### config.mk
export PLATFORM = asap7
export DESIGN_NAME = sevenseg_scan_ctl
export DESIGN_NICKNAME = d
export VERILOG_FILES = /design/src/rtl/sevenseg_scan_ctl_pkg.sv /design/src/rtl/sevenseg_ext.sv /design/src/rtl/sevenseg_scan_ctl.sv
export SDC_FILE = /design/constraint.sdc
export NUM_CORES = 1
export LEC_CHECK = 0
export ABC_AREA = 1
export BUFFER_PORTS_ARGS = -buffer_cell BUFx2_ASAP7_75t_R
export CORE_ASPECT_RATIO = 1.1
export CORE_MARGIN = 1
export CORE_UTILIZATION = 55
export CORNER = TC
export DETAILED_ROUTE_END_ITERATION = 8
export PLACE_DENSITY = 0.71
export SYNTH_ARGS = -nofsm -noshare
export SYNTH_HDL_FRONTEND = slang
export SYNTH_SLANG_ARGS = --single-unit
### constraint.sdc
# times in ps, capacitances in fF
create_clock -name clk -period 1160 [get_ports clk]
set_input_delay 116 -clock clk [delete_from_list [all_inputs] [get_ports clk]]
set_output_delay 116 -clock clk [all_outputs]
set_load 0.5 [all_outputs]
### src/rtl/sevenseg_scan_ctl_pkg.sv
// sevenseg_pkg: shared constants for the seven-segment scan controller.
//   - Code word layout (7 bits): bit 6 = blank, bit 5 = dp, bit 4 = dash,
//     bits 3:0 = hex value.
//   - CODE_BLANK / CODE_DASH: canonical code words.
//   - HEX_GLYPH: active-high segment patterns, bit order {a,b,c,d,e,f,g}
//     (bit 6 = segment a, bit 0 = segment g).
package sevenseg_pkg;

    localparam int CODE_W   = 7;
    localparam int BLANK_BIT = 6;
    localparam int DP_BIT    = 5;
    localparam int DASH_BIT  = 4;

    localparam logic [CODE_W-1:0] CODE_BLANK = 7'b1000000;
    localparam logic [CODE_W-1:0] CODE_DASH  = 7'b0010000;

    // Active-low segment pattern for the dash glyph (segment g only lit).
    localparam logic [6:0] SEG_DASH_N = 7'b1111110;

    // Entry 15 is listed first (packed array concatenation order).
    localparam logic [15:0][6:0] HEX_GLYPH = {
        7'h47, 7'h4F, 7'h3D, 7'h4E,   // F E d C
        7'h1F, 7'h77, 7'h7B, 7'h7F,   // b A 9 8
        7'h70, 7'h5F, 7'h5B, 7'h33,   // 7 6 5 4
        7'h79, 7'h6D, 7'h30, 7'h7E    // 3 2 1 0
    };

endpackage

### src/rtl/sevenseg_ext.sv
// sevenseg_ext: combinational decode of one code word to active-low pins.
//   code_i   : 7-bit code (blank / dp / dash / hex)
//   segs_n_o : active-low segments, bit 6 = a ... bit 0 = g
//   dp_n_o   : active-low decimal point
// Blank overrides everything; dash overrides the hex glyph but keeps dp.
module sevenseg_ext
    import sevenseg_pkg::*;
(
    input  logic [CODE_W-1:0] code_i,
    output logic [6:0]        segs_n_o,
    output logic              dp_n_o
);

    always_comb begin
        segs_n_o = 7'h7F;
        dp_n_o   = 1'b1;
        if (!code_i[BLANK_BIT]) begin
            dp_n_o = ~code_i[DP_BIT];
            if (code_i[DASH_BIT]) begin
                segs_n_o = SEG_DASH_N;
            end else begin
                segs_n_o = ~HEX_GLYPH[code_i[3:0]];
            end
        end
    end

endmodule

### src/rtl/sevenseg_scan_ctl.sv
// sevenseg_scan_ctl: multiplexed seven-segment display scanner with a
// double-buffered (shadow/active) digit bank.
//   clk, rst        : clock, synchronous active-high reset
//   wr_en/wr_addr/
//   wr_data         : write one code into the shadow bank
//   commit          : copy shadow -> active at the next frame boundary
//   digit_en        : per-digit anode enable mask
//   an_n            : active-low anodes (registered)
//   segs_n, dp_n    : active-low segments / dp (decode of registered code)
//   frame_done      : one-cycle pulse during the frame-boundary cycle
//   commit_pending  : a commit is waiting for its frame boundary
// Each slot is SLOT_CYCLES long; the first BLANK_CYCLES keep every anode off
// to hide ghosting while segments switch.
module sevenseg_scan_ctl
    import sevenseg_pkg::*;
#(
    parameter int NUM_DIGITS   = 8,
    parameter int SLOT_CYCLES  = 100000,
    parameter int BLANK_CYCLES = 1000
) (
    input  logic                          clk,
    input  logic                          rst,
    input  logic                          wr_en,
    input  logic [$clog2(NUM_DIGITS)-1:0] wr_addr,
    input  logic [CODE_W-1:0]             wr_data,
    input  logic                          commit,
    input  logic [NUM_DIGITS-1:0]         digit_en,
    output logic [NUM_DIGITS-1:0]         an_n,
    output logic [6:0]                    segs_n,
    output logic                          dp_n,
    output logic                          frame_done,
    output logic                          commit_pending
);

    localparam int AW = $clog2(NUM_DIGITS);
    localparam int CW = $clog2(SLOT_CYCLES);

    logic [CW-1:0]     slot_q,  slot_d;
    logic [AW-1:0]     digit_q, digit_d;
    logic [CODE_W-1:0] shadow_q [NUM_DIGITS];
    logic [CODE_W-1:0] shadow_d [NUM_DIGITS];
    logic [CODE_W-1:0] active_q [NUM_DIGITS];
    logic [CODE_W-1:0] active_d [NUM_DIGITS];
    logic              pending_q, pending_d;
    logic              frame_done_q, frame_done_d;
    logic [NUM_DIGITS-1:0] an_n_q, an_n_d;
    logic [CODE_W-1:0] code_q, code_d;

    logic slot_wrap;
    logic last_digit;
    logic boundary;
    logic addr_ok;

    assign slot_wrap  = (slot_q == CW'(SLOT_CYCLES - 1));
    assign last_digit = (digit_q == AW'(NUM_DIGITS - 1));
    assign boundary   = slot_wrap && last_digit;
    assign addr_ok    = (32'(wr_addr) < NUM_DIGITS);

    always_comb begin
        slot_d  = slot_wrap ? '0 : slot_q + CW'(1);
        digit_d = digit_q;
        if (slot_wrap) begin
            digit_d = last_digit ? '0 : digit_q + AW'(1);
        end

        // Copy uses the registered shadow, so a same-cycle write only
        // reaches the shadow bank.
        active_d = active_q;
        if (boundary && pending_q) begin
            active_d = shadow_q;
        end

        shadow_d = shadow_q;
        if (wr_en && addr_ok) begin
            shadow_d[wr_addr] = wr_data;
        end

        // A commit arriving on the boundary itself survives the clear and
        // waits for the following boundary.
        pending_d = pending_q;
        if (boundary) begin
            pending_d = 1'b0;
        end
        if (commit) begin
            pending_d = 1'b1;
        end

        // Outputs are registered from the next-state counters so they line
        // up with slot_q/digit_q; code comes from active_d so digit 0 of a
        // new frame already shows the freshly copied bank.
        an_n_d = '1;
        if ((slot_d >= CW'(BLANK_CYCLES)) && digit_en[digit_d]) begin
            an_n_d[digit_d] = 1'b0;
        end
        code_d = active_d[digit_d];

        frame_done_d = (slot_d == CW'(SLOT_CYCLES - 1)) &&
                       (digit_d == AW'(NUM_DIGITS - 1));
    end

    always_ff @(posedge clk) begin
        if (rst) begin
            slot_q       <= '0;
            digit_q      <= '0;
            shadow_q     <= '{default: CODE_BLANK};
            active_q     <= '{default: CODE_BLANK};
            pending_q    <= 1'b0;
            frame_done_q <= 1'b0;
            an_n_q       <= '1;
            code_q       <= CODE_BLANK;
        end else begin
            slot_q       <= slot_d;
            digit_q      <= digit_d;
            shadow_q     <= shadow_d;
            active_q     <= active_d;
            pending_q    <= pending_d;
            frame_done_q <= frame_done_d;
            an_n_q       <= an_n_d;
            code_q       <= code_d;
        end
    end

    sevenseg_ext u_decode (
        .code_i   (code_q),
        .segs_n_o (segs_n),
        .dp_n_o   (dp_n)
    );

    assign an_n           = an_n_q;
    assign frame_done     = frame_done_q;
    assign commit_pending = pending_q;

endmodule

==> results of run 1 <==
==> worst reg2reg max path, stage delays in order (launching register included) <==
cell and delay, ps:
DFFHQNx1_ASAP7_75t_R 72, INVx3_ASAP7_75t_R 23, NOR2x2_ASAP7_75t_R 15, NAND3x1_ASAP7_75t_R 21
NOR2x1_ASAP7_75t_R 25, NAND3x2_ASAP7_75t_R 16, BUFx3_ASAP7_75t_R 75, NOR2x2_ASAP7_75t_R 142
BUFx3_ASAP7_75t_R 82, NAND2x1_ASAP7_75t_R 43, OAI21x1_ASAP7_75t_R 19, OAI21x1_ASAP7_75t_R 17
NOR2x1_ASAP7_75t_R 18, OAI21x1_ASAP7_75t_R 20, NAND2x2_ASAP7_75t_R 20, INVx3_ASAP7_75t_R 27
OAI21x1_ASAP7_75t_R 20, NAND2x2_ASAP7_75t_R 15
==> worst min-delay path by stage <==
stage                                          from                        end  slack [ps]  cells past startpoint
after floorplan           shadow_q[18]$_SDFFE_PP0P_  shadow_q[18]$_SDFFE_PP0P_          51                      1
after CTS                 shadow_q[18]$_SDFFE_PP0P_  shadow_q[18]$_SDFFE_PP0P_          53                      1
after global routing      shadow_q[32]$_SDFFE_PP0P_  shadow_q[32]$_SDFFE_PP0P_          54                      1
after detailed placement  shadow_q[32]$_SDFFE_PP0P_  shadow_q[32]$_SDFFE_PP0P_          53                      1
final                     shadow_q[19]$_SDFFE_PP0P_  shadow_q[19]$_SDFFE_PP0P_          52                      1
after global placement     shadow_q[5]$_SDFFE_PP0P_   shadow_q[5]$_SDFFE_PP0P_          52                      1
==> final cells by class <==
type / count / share of cell area
multi-input combinational: 644 / 0.516
sequential: 152 / 0.333
inverter: 141 / 0.0485
clock buffer: 19 / 0.0301
timing repair buffer: 47 / 0.0266
tap: 116 / 0.0254
clock inverter: 13 / 0.0205
==> layer usage <==
| layer | up-vias | part of all wire |
|---|---|---|
| M6 | 0 | 0 |
| M2 | 4524 | 0.41 |
| M5 | 0 | 0.012 |
| M7 | - | 0 |
| M3 | 290 | 0.51 |
| M4 | 33 | 0.064 |
| M1 | 3285 | - |
==> power breakdown <==
group	internal, W	switching [W]	total, W
registers	0.000158	0.00000140	0.000159
logic	0.00000614	0.0000118	0.0000180
clock network	0.0000802	0.0000724	0.000153
==> cells in the mapped netlist (all sizes together) <==
cell,instances
OA211,5
AND2,33
AND3,23
OA21,121
NAND2,62
INV,141
OR2,9
OR3,11
OA22,2
AND5,3
AND4,2
OR4,1
BUF,49
OAI22,3
NOR3,28
DFFHQN,152
OAI21,88
XOR2,8
AOI21,73
NOR2,77
AO21,73
NAND3,22
==> stage by stage <==
step	std cells	total power [W]	setup WS [ps]
after floorplan	986	0.000180	747
after global placement	1100	0.000183	491
after detailed placement	1100	0.000183	486
after CTS	1132	0.000331	484
after global routing	1132	0.000336	447
final	1132	0.000330	474
==> registers in the layout, summed over array words and instances (netlist names), named ones only <==
name	cells
code_q	3
frame_done	1
commit_pending	1
digit_q	3
an_n	8
active_q	56
shadow_q	56
slot_q	17
==> cell families (layout without fill, tap and decap cells) <==
logic type             Yosys count  after routing
AO/OA/AOI/OAI                  365            365
XOR/XNOR                         8              8
buffers and inverters          190            220
flip-flops                     152            152
AND/OR/NAND/NOR                271            271
==> results.cfg, run 1 <==
[grt]
vias_in_the_first_global_route = 7469
groute.layer.m2.usage = 0.240
globalRoute.totalOverflow = 0
grt_busiest_layer = M2
grt_pass1_wl_um = 3820
global_route.usage.m3 = 0.215
grt_util_all_layers = 0.103
pin_count_of_the_biggest_net_entering_global_routing = 71
use_m4 = 0.0240

[floorplan]
initial_utilization = 0.555
die_x_um = 16.3
total_number_of_placement_rows = 58
io_pins = 40
die-area_um2 = 289
coreArea_um2 = 223
chipHeight_um = 17.7

[drt]
detailed_routing_iterations_pass_1 = 4
drt_first_iter_violations = 144
route.m3.wl_um = 1230
route.layer.m2.wl_um = 982
route.vias.total = 8132
detail_route.wirelength_um = 2400
vias_per_cell = 7.18
drt.antenna.violating_nets = 0
route.detailed.wl_per_inst_um = 2.12
wl_m4_um = 154
drc_errors = 0

[cts]
clock_tree.root_cell = BUFx4_ASAP7_75t_R
numCtsBuffers = 17
cts-htree-levels = 4
clk_latency_ps = 85
clock_tree_from_tritoncts = done
post_cts_resize_count = 0
max-clock-path-buffers = 2
cts.hold.buffers_added = 0
path_clk_slew_ps = 18
num_clock_sinks = 152
cts_setup_buffers = 0

[sta]
finalCritPeriodShare = 0.592
fin_hold_ws_ps = 52.3
report.final.hold_viol_count = 0
fin_skew_ps = 6.25
transition_time_at_the_pin_with_the_least_slew_margin_ps = 225
drv_slew = 0
rsz0062_at_grt = false
report.final.setup_viol = 0
final.setup.tns_ps = 0
relSlewSlack = 0.297
finalWorstPathRequiredPeriod_ps = 686
max_clock_freq_ghz = 1.46

[finish]
mostFrequentLayoutCell = DFFHQNx1_ASAP7_75t_R
antenna-diode-count = 0
multiInputGateArea_um2 = 68.8
layout_common_cells = DFFHQNx1_ASAP7_75t_R, INVx1_ASAP7_75t_R, OA21x2_ASAP7_75t_R
final_cell_area_um2 = 133
layout.filler_cells = 1216
layout.area.seq_um2 = 44.3
synthToLayoutAreaGrowth_pct = 7.49
final_nets = 1025
fin_util = 0.597
post_route_cells_drive_above_1_share = 0.284

[setup_path]
crit_top_cell = OAI21x1_ASAP7_75t_R
crit_path_max_fanout = 44
reg2regPathDepth = 17
highest_delay_cell_along_the_critical_path = NOR2x2_ASAP7_75t_R
crit_buf_inv = 4
crit_path_max_incr_delay_ps = 115
crit_family = simple AND/OR/NAND/NOR gates
worst_ep_arrival_time_ps = 756
critPathLaunchType = register
timing.rr.start = slot_q[6]$_SDFF_PP0_
timing.critical_path.cells = INVx3, NOR2x2, NAND3x1, NOR2x1, NAND3x2, BUFx3, NOR2x2, BUFx3, NAND2x1, OAI21x1, OAI21x1, NOR2x1, OAI21x1, NAND2x2, INVx3, OAI21x1, NAND2x2
critPathKind = reg -> reg
timing.critical_path.depth = 17
timing.critical_path.from = slot_q[6]$_SDFF_PP0_
timing.critical_path.to_type = register
timing.critical_path.required_ps = 1230
reg2reg_setup_slack_ps = 474

[place]
io_buffers = 39
detailedPlacementHpwl_um = 1580
placedInstanceArea_um2 = 127
place_congestion = 0.573

[synthesis]
syn_inst = 986
synth_compound_gate_area_share = 0.313
synth_top_cell_by_area = DFFHQNx1_ASAP7_75t_R
ys_types = 34
net_count_of_the_mapped_netlist = 1008
yosys.area_share.adder = 0
yosys_register_bits = 152
ys.warnings.count = 1
netlist_area_um2 = 124
avgSynthCellArea_um2 = 0.126
combinational_family_with_the_most_area_after_synthesis = compound AO/OA/AOI/OAI gates
synth.top_cell.area_share = 0.358
synth_sequential_area_ratio = 0.358
synth.area.top_cells = DFFHQNx1_ASAP7_75t_R, OA21x2_ASAP7_75t_R, OAI21x1_ASAP7_75t_R
yosys.area_share.simple = 0.231
synth-xor-area-share = 0.0104

[power]
worst_ir_drop_vdd_v = 0.00119
pd_cells_mw_per_mm2 = 2480
cellLeakagePower_nw = 127

[outcome]
run_status = finished, final reports clean

[min_path]
hp-class = reg -> reg

[job]
max-cap-violations = 0
(Power assumes the default switching activity.)
==> run 2, diff against run 1 <==
Settings changed: ABC_AREA 1 to 0, PLACE_DENSITY 0.71 to 0.75.
Clock period 1160 ps to 600 ps, I/O delays scaled along.
==> run 2 against run 1 <==
  * Combinational power is 39% higher
  * Largest power group unchanged
  * Sequential power is 96% higher
  * Hold slack worse by 34 ps
  * Synthesized cell count is 21% lower
  * Largest cell class unchanged
  * Clock power is 97% higher
  * Total power is 93% higher
  * Clock skew is 0.38 ps higher
==> results.cfg, run 2 <==
[power]
combPwrFrac = 0.039
pd_cells_mw_per_mm2 = 5700
worst_ir_drop_vdd_v = 0.00300
sequentialPowerShare = 0.487
internal-power_w = 0.000502
netSwitchingFraction = 0.213
net-switching-power_w = 0.000136
cellLeakagePower_nw = 110
pwr-share-clk = 0.474

[drt]
drc_errors = 0
detailed_routing_iterations_pass_1 = 4
detail_route.wirelength_um = 1940
vias_per_cell = 7.57
route.layer.m2.wl_um = 789
wl_m4_um = 177
route.m3.wl_um = 939
route.vias.total = 6915
drt_first_iter_violations = 179
route.detailed.wl_per_inst_um = 2.12
drt.antenna.violating_nets = 0

[finish]
final_nets = 819
mostFrequentLayoutCell = DFFHQNx1_ASAP7_75t_R
reg_top3 = active_q: 56 flops, shadow_q: 56 flops, slot_q: 17 flops
synthToLayoutAreaGrowth_pct = 8.46
layout_common_cells = DFFHQNx1_ASAP7_75t_R, NAND2x1_ASAP7_75t_R, OA211x2_ASAP7_75t_R
post_route_cells_drive_above_1_share = 0.360
antenna-diode-count = 0

[synthesis]
avgSynthCellArea_um2 = 0.133
net_count_of_the_mapped_netlist = 797
synth_top_cell_by_area = DFFHQNx1_ASAP7_75t_R
ys_types = 37
most_frequently_used_cell_type_in_the_post_synthesis_netlist = DFFHQNx1_ASAP7_75t_R
yosys_most_used_dff = DFFHQNx1_ASAP7_75t_R
yosys_register_bits = 152
synth.top_cell.area_share = 0.429
synthTopCellsByCount = DFFHQNx1_ASAP7_75t_R, NAND2x1_ASAP7_75t_R, OA211x2_ASAP7_75t_R
synth_sequential_area_ratio = 0.429
netlist_area_um2 = 103
syn_inst = 775
synth.area.top_cells = DFFHQNx1_ASAP7_75t_R, OA211x2_ASAP7_75t_R, NAND2x1_ASAP7_75t_R
ys_async_sr_fraction = 0
ys.warnings.count = 1

[sta]
relSlewSlack = 0.517
report.final.setup_viol = 0
finalCritPeriodShare = 0.925
max_clock_freq_ghz = 1.80
final_critical_path_setup_slack_ps = 45.1
transition_time_at_the_pin_with_the_least_slew_margin_ps = 155
drv_slew = 0
finalWorstPathRequiredPeriod_ps = 555
rsz0062_at_grt = false
report.final.hold_viol_count = 0
fin_hold_ws_ps = 18.6
fin_skew_ps = 6.63
final.setup.tns_ps = 0

[setup_path]
timing.critical_path.to_type = register
crit_buf_inv = 1
crit_family = simple AND/OR/NAND/NOR gates
crit_path_max_incr_delay_ps = 77
timing.critical_path.required_ps = 678
crit_path_max_fanout = 19
worst_ep_arrival_time_ps = 633
reg2regPathDepth = 10
timing.critical_path.cells = OR5x1, OR5x1, OR4x1, BUFx3, AND2x2, OR3x1, OA211x2, OA21x2, OR4x1, AND3x2
critPathLaunchType = register
timing.critical_path.from = slot_q[0]$_SDFF_PP0_
reg2reg_setup_slack_ps = 45
highest_delay_cell_along_the_critical_path = OR4x1_ASAP7_75t_R
timing.rr.start = slot_q[0]$_SDFF_PP0_
critPathKind = reg -> reg

[cts]
num_clock_sinks = 152
clock_tree_from_tritoncts = done
clk_latency_ps = 86
clock_tree.root_cell = BUFx4_ASAP7_75t_R
cts-htree-levels = 4
path_clk_slew_ps = 15
numCtsBuffers = 17
max-clock-path-buffers = 2

[outcome]
run_status = finished, final reports clean

[min_path]
min-delay-start = commit
hp-class = in -> reg
worst_hold_path.num_cells = 3
hold_path_end = commit_pending$_SDFFE_PP0P_

[place]
detailedPlacementHpwl_um = 1310
io_buffers = 39
preCtsSetupSlack_ps = 54.7
place_congestion = 0.569

[floorplan]
coreArea_um2 = 183
total_number_of_placement_rows = 52
initial_utilization = 0.565
die_x_um = 15.1
chipHeight_um = 16.4
die-area_um2 = 247
io_pins = 40

[grt]
grt_util_all_layers = 0.0959
pin_count_of_the_biggest_net_entering_global_routing = 65
vias_in_the_first_global_route = 6300
globalRoute.totalOverflow = 0
grt_pass1_wl_um = 3080

[job]
max-cap-violations = 0
[run 2: cell types whose count changed after synthesis, sizes merged, moves of 39 or more]
cell	previous run	this run
NAND2	62	103
INV	141	71
AOI21	73	6
NOR2	77	37
OA21	121	7
OAI21	88	4
OA211	5	80
AO21	73	34
[run 2: layout make-up]
cell class,count,area [um^2]
clock inverter,6,0.539
timing repair buffer,50,3.79
fill,909,70.8
sequential,152,44.3
multi-input combinational,505,51.9
inverter,71,3.12
clock buffer,26,5.23
tap,104,3.03
[run 2: worst register-to-register path, stage by stage, from the launching register on]
cell	delay, ps
DFFHQNx1_ASAP7_75t_R	73
OR5x1_ASAP7_75t_R	73
OR5x1_ASAP7_75t_R	65
OR4x1_ASAP7_75t_R	77
BUFx3_ASAP7_75t_R	59
AND2x2_ASAP7_75t_R	37
OR3x1_ASAP7_75t_R	28
OA211x2_ASAP7_75t_R	39
OA21x2_ASAP7_75t_R	39
OR4x1_ASAP7_75t_R	39
AND3x2_ASAP7_75t_R	19
[run 2: through the flow]
stage               cells   util  area, um^2  total power (W)
floorplan             775      -         103         0.000339
global placement      881  0.581         106         0.000344
detailed placement    881  0.581         106         0.000345
CTS                   914  0.613         112         0.000639
global route          914  0.613         112         0.000649
finish                914  0.613         112         0.000638
[run 2: metal layers]
layer	part of all wire	track usage	vias up
M1	-	-	2718
M2	0.41	0.230	3777
M3	0.48	0.191	385
M4	0.091	0.0267	35
M5	0.015	0.0206	0
M6	0	0	0
M7	0	0	-
[run 2: worst max-delay path by stage]
stage / endpoint / depth (start not counted)
after floorplan: register / 12
after global placement: register / 10
after detailed placement: register / 10
after CTS: register / 10
after global routing: register / 10
final: register / 10
[run 2: what timing repair did]
action | in CTS | in global routing
hold buffers | 1 | 0
setup buffers | 0 | 0
hold endpoints to repair | 1 | 0
gates resized for setup | 0 | 0
[run 2: logic make-up (layout without fill, tap and decap cells)]
logic type	count (synthesis)	after routing	synth area share
XOR/XNOR	10	10	0.0155
buffers and inverters	118	153	0.0677
AND/OR/NAND/NOR	335	335	0.306
adder cells (fa/ha/maj)	1	1	0.00127
AO/OA/AOI/OAI	159	159	0.180
flip-flops	152	152	0.429
[run 2: power groups by stage]
stage	logic [W]	registers [W]	clock network [W]
floorplan	0.0000192	0.000320	0
finish	0.0000251	0.000311	0.000302
detailed placement	0.0000248	0.000320	0
global route	0.0000264	0.000310	0.000312
global placement	0.0000245	0.000320	0
CTS	0.0000251	0.000311	0.000304
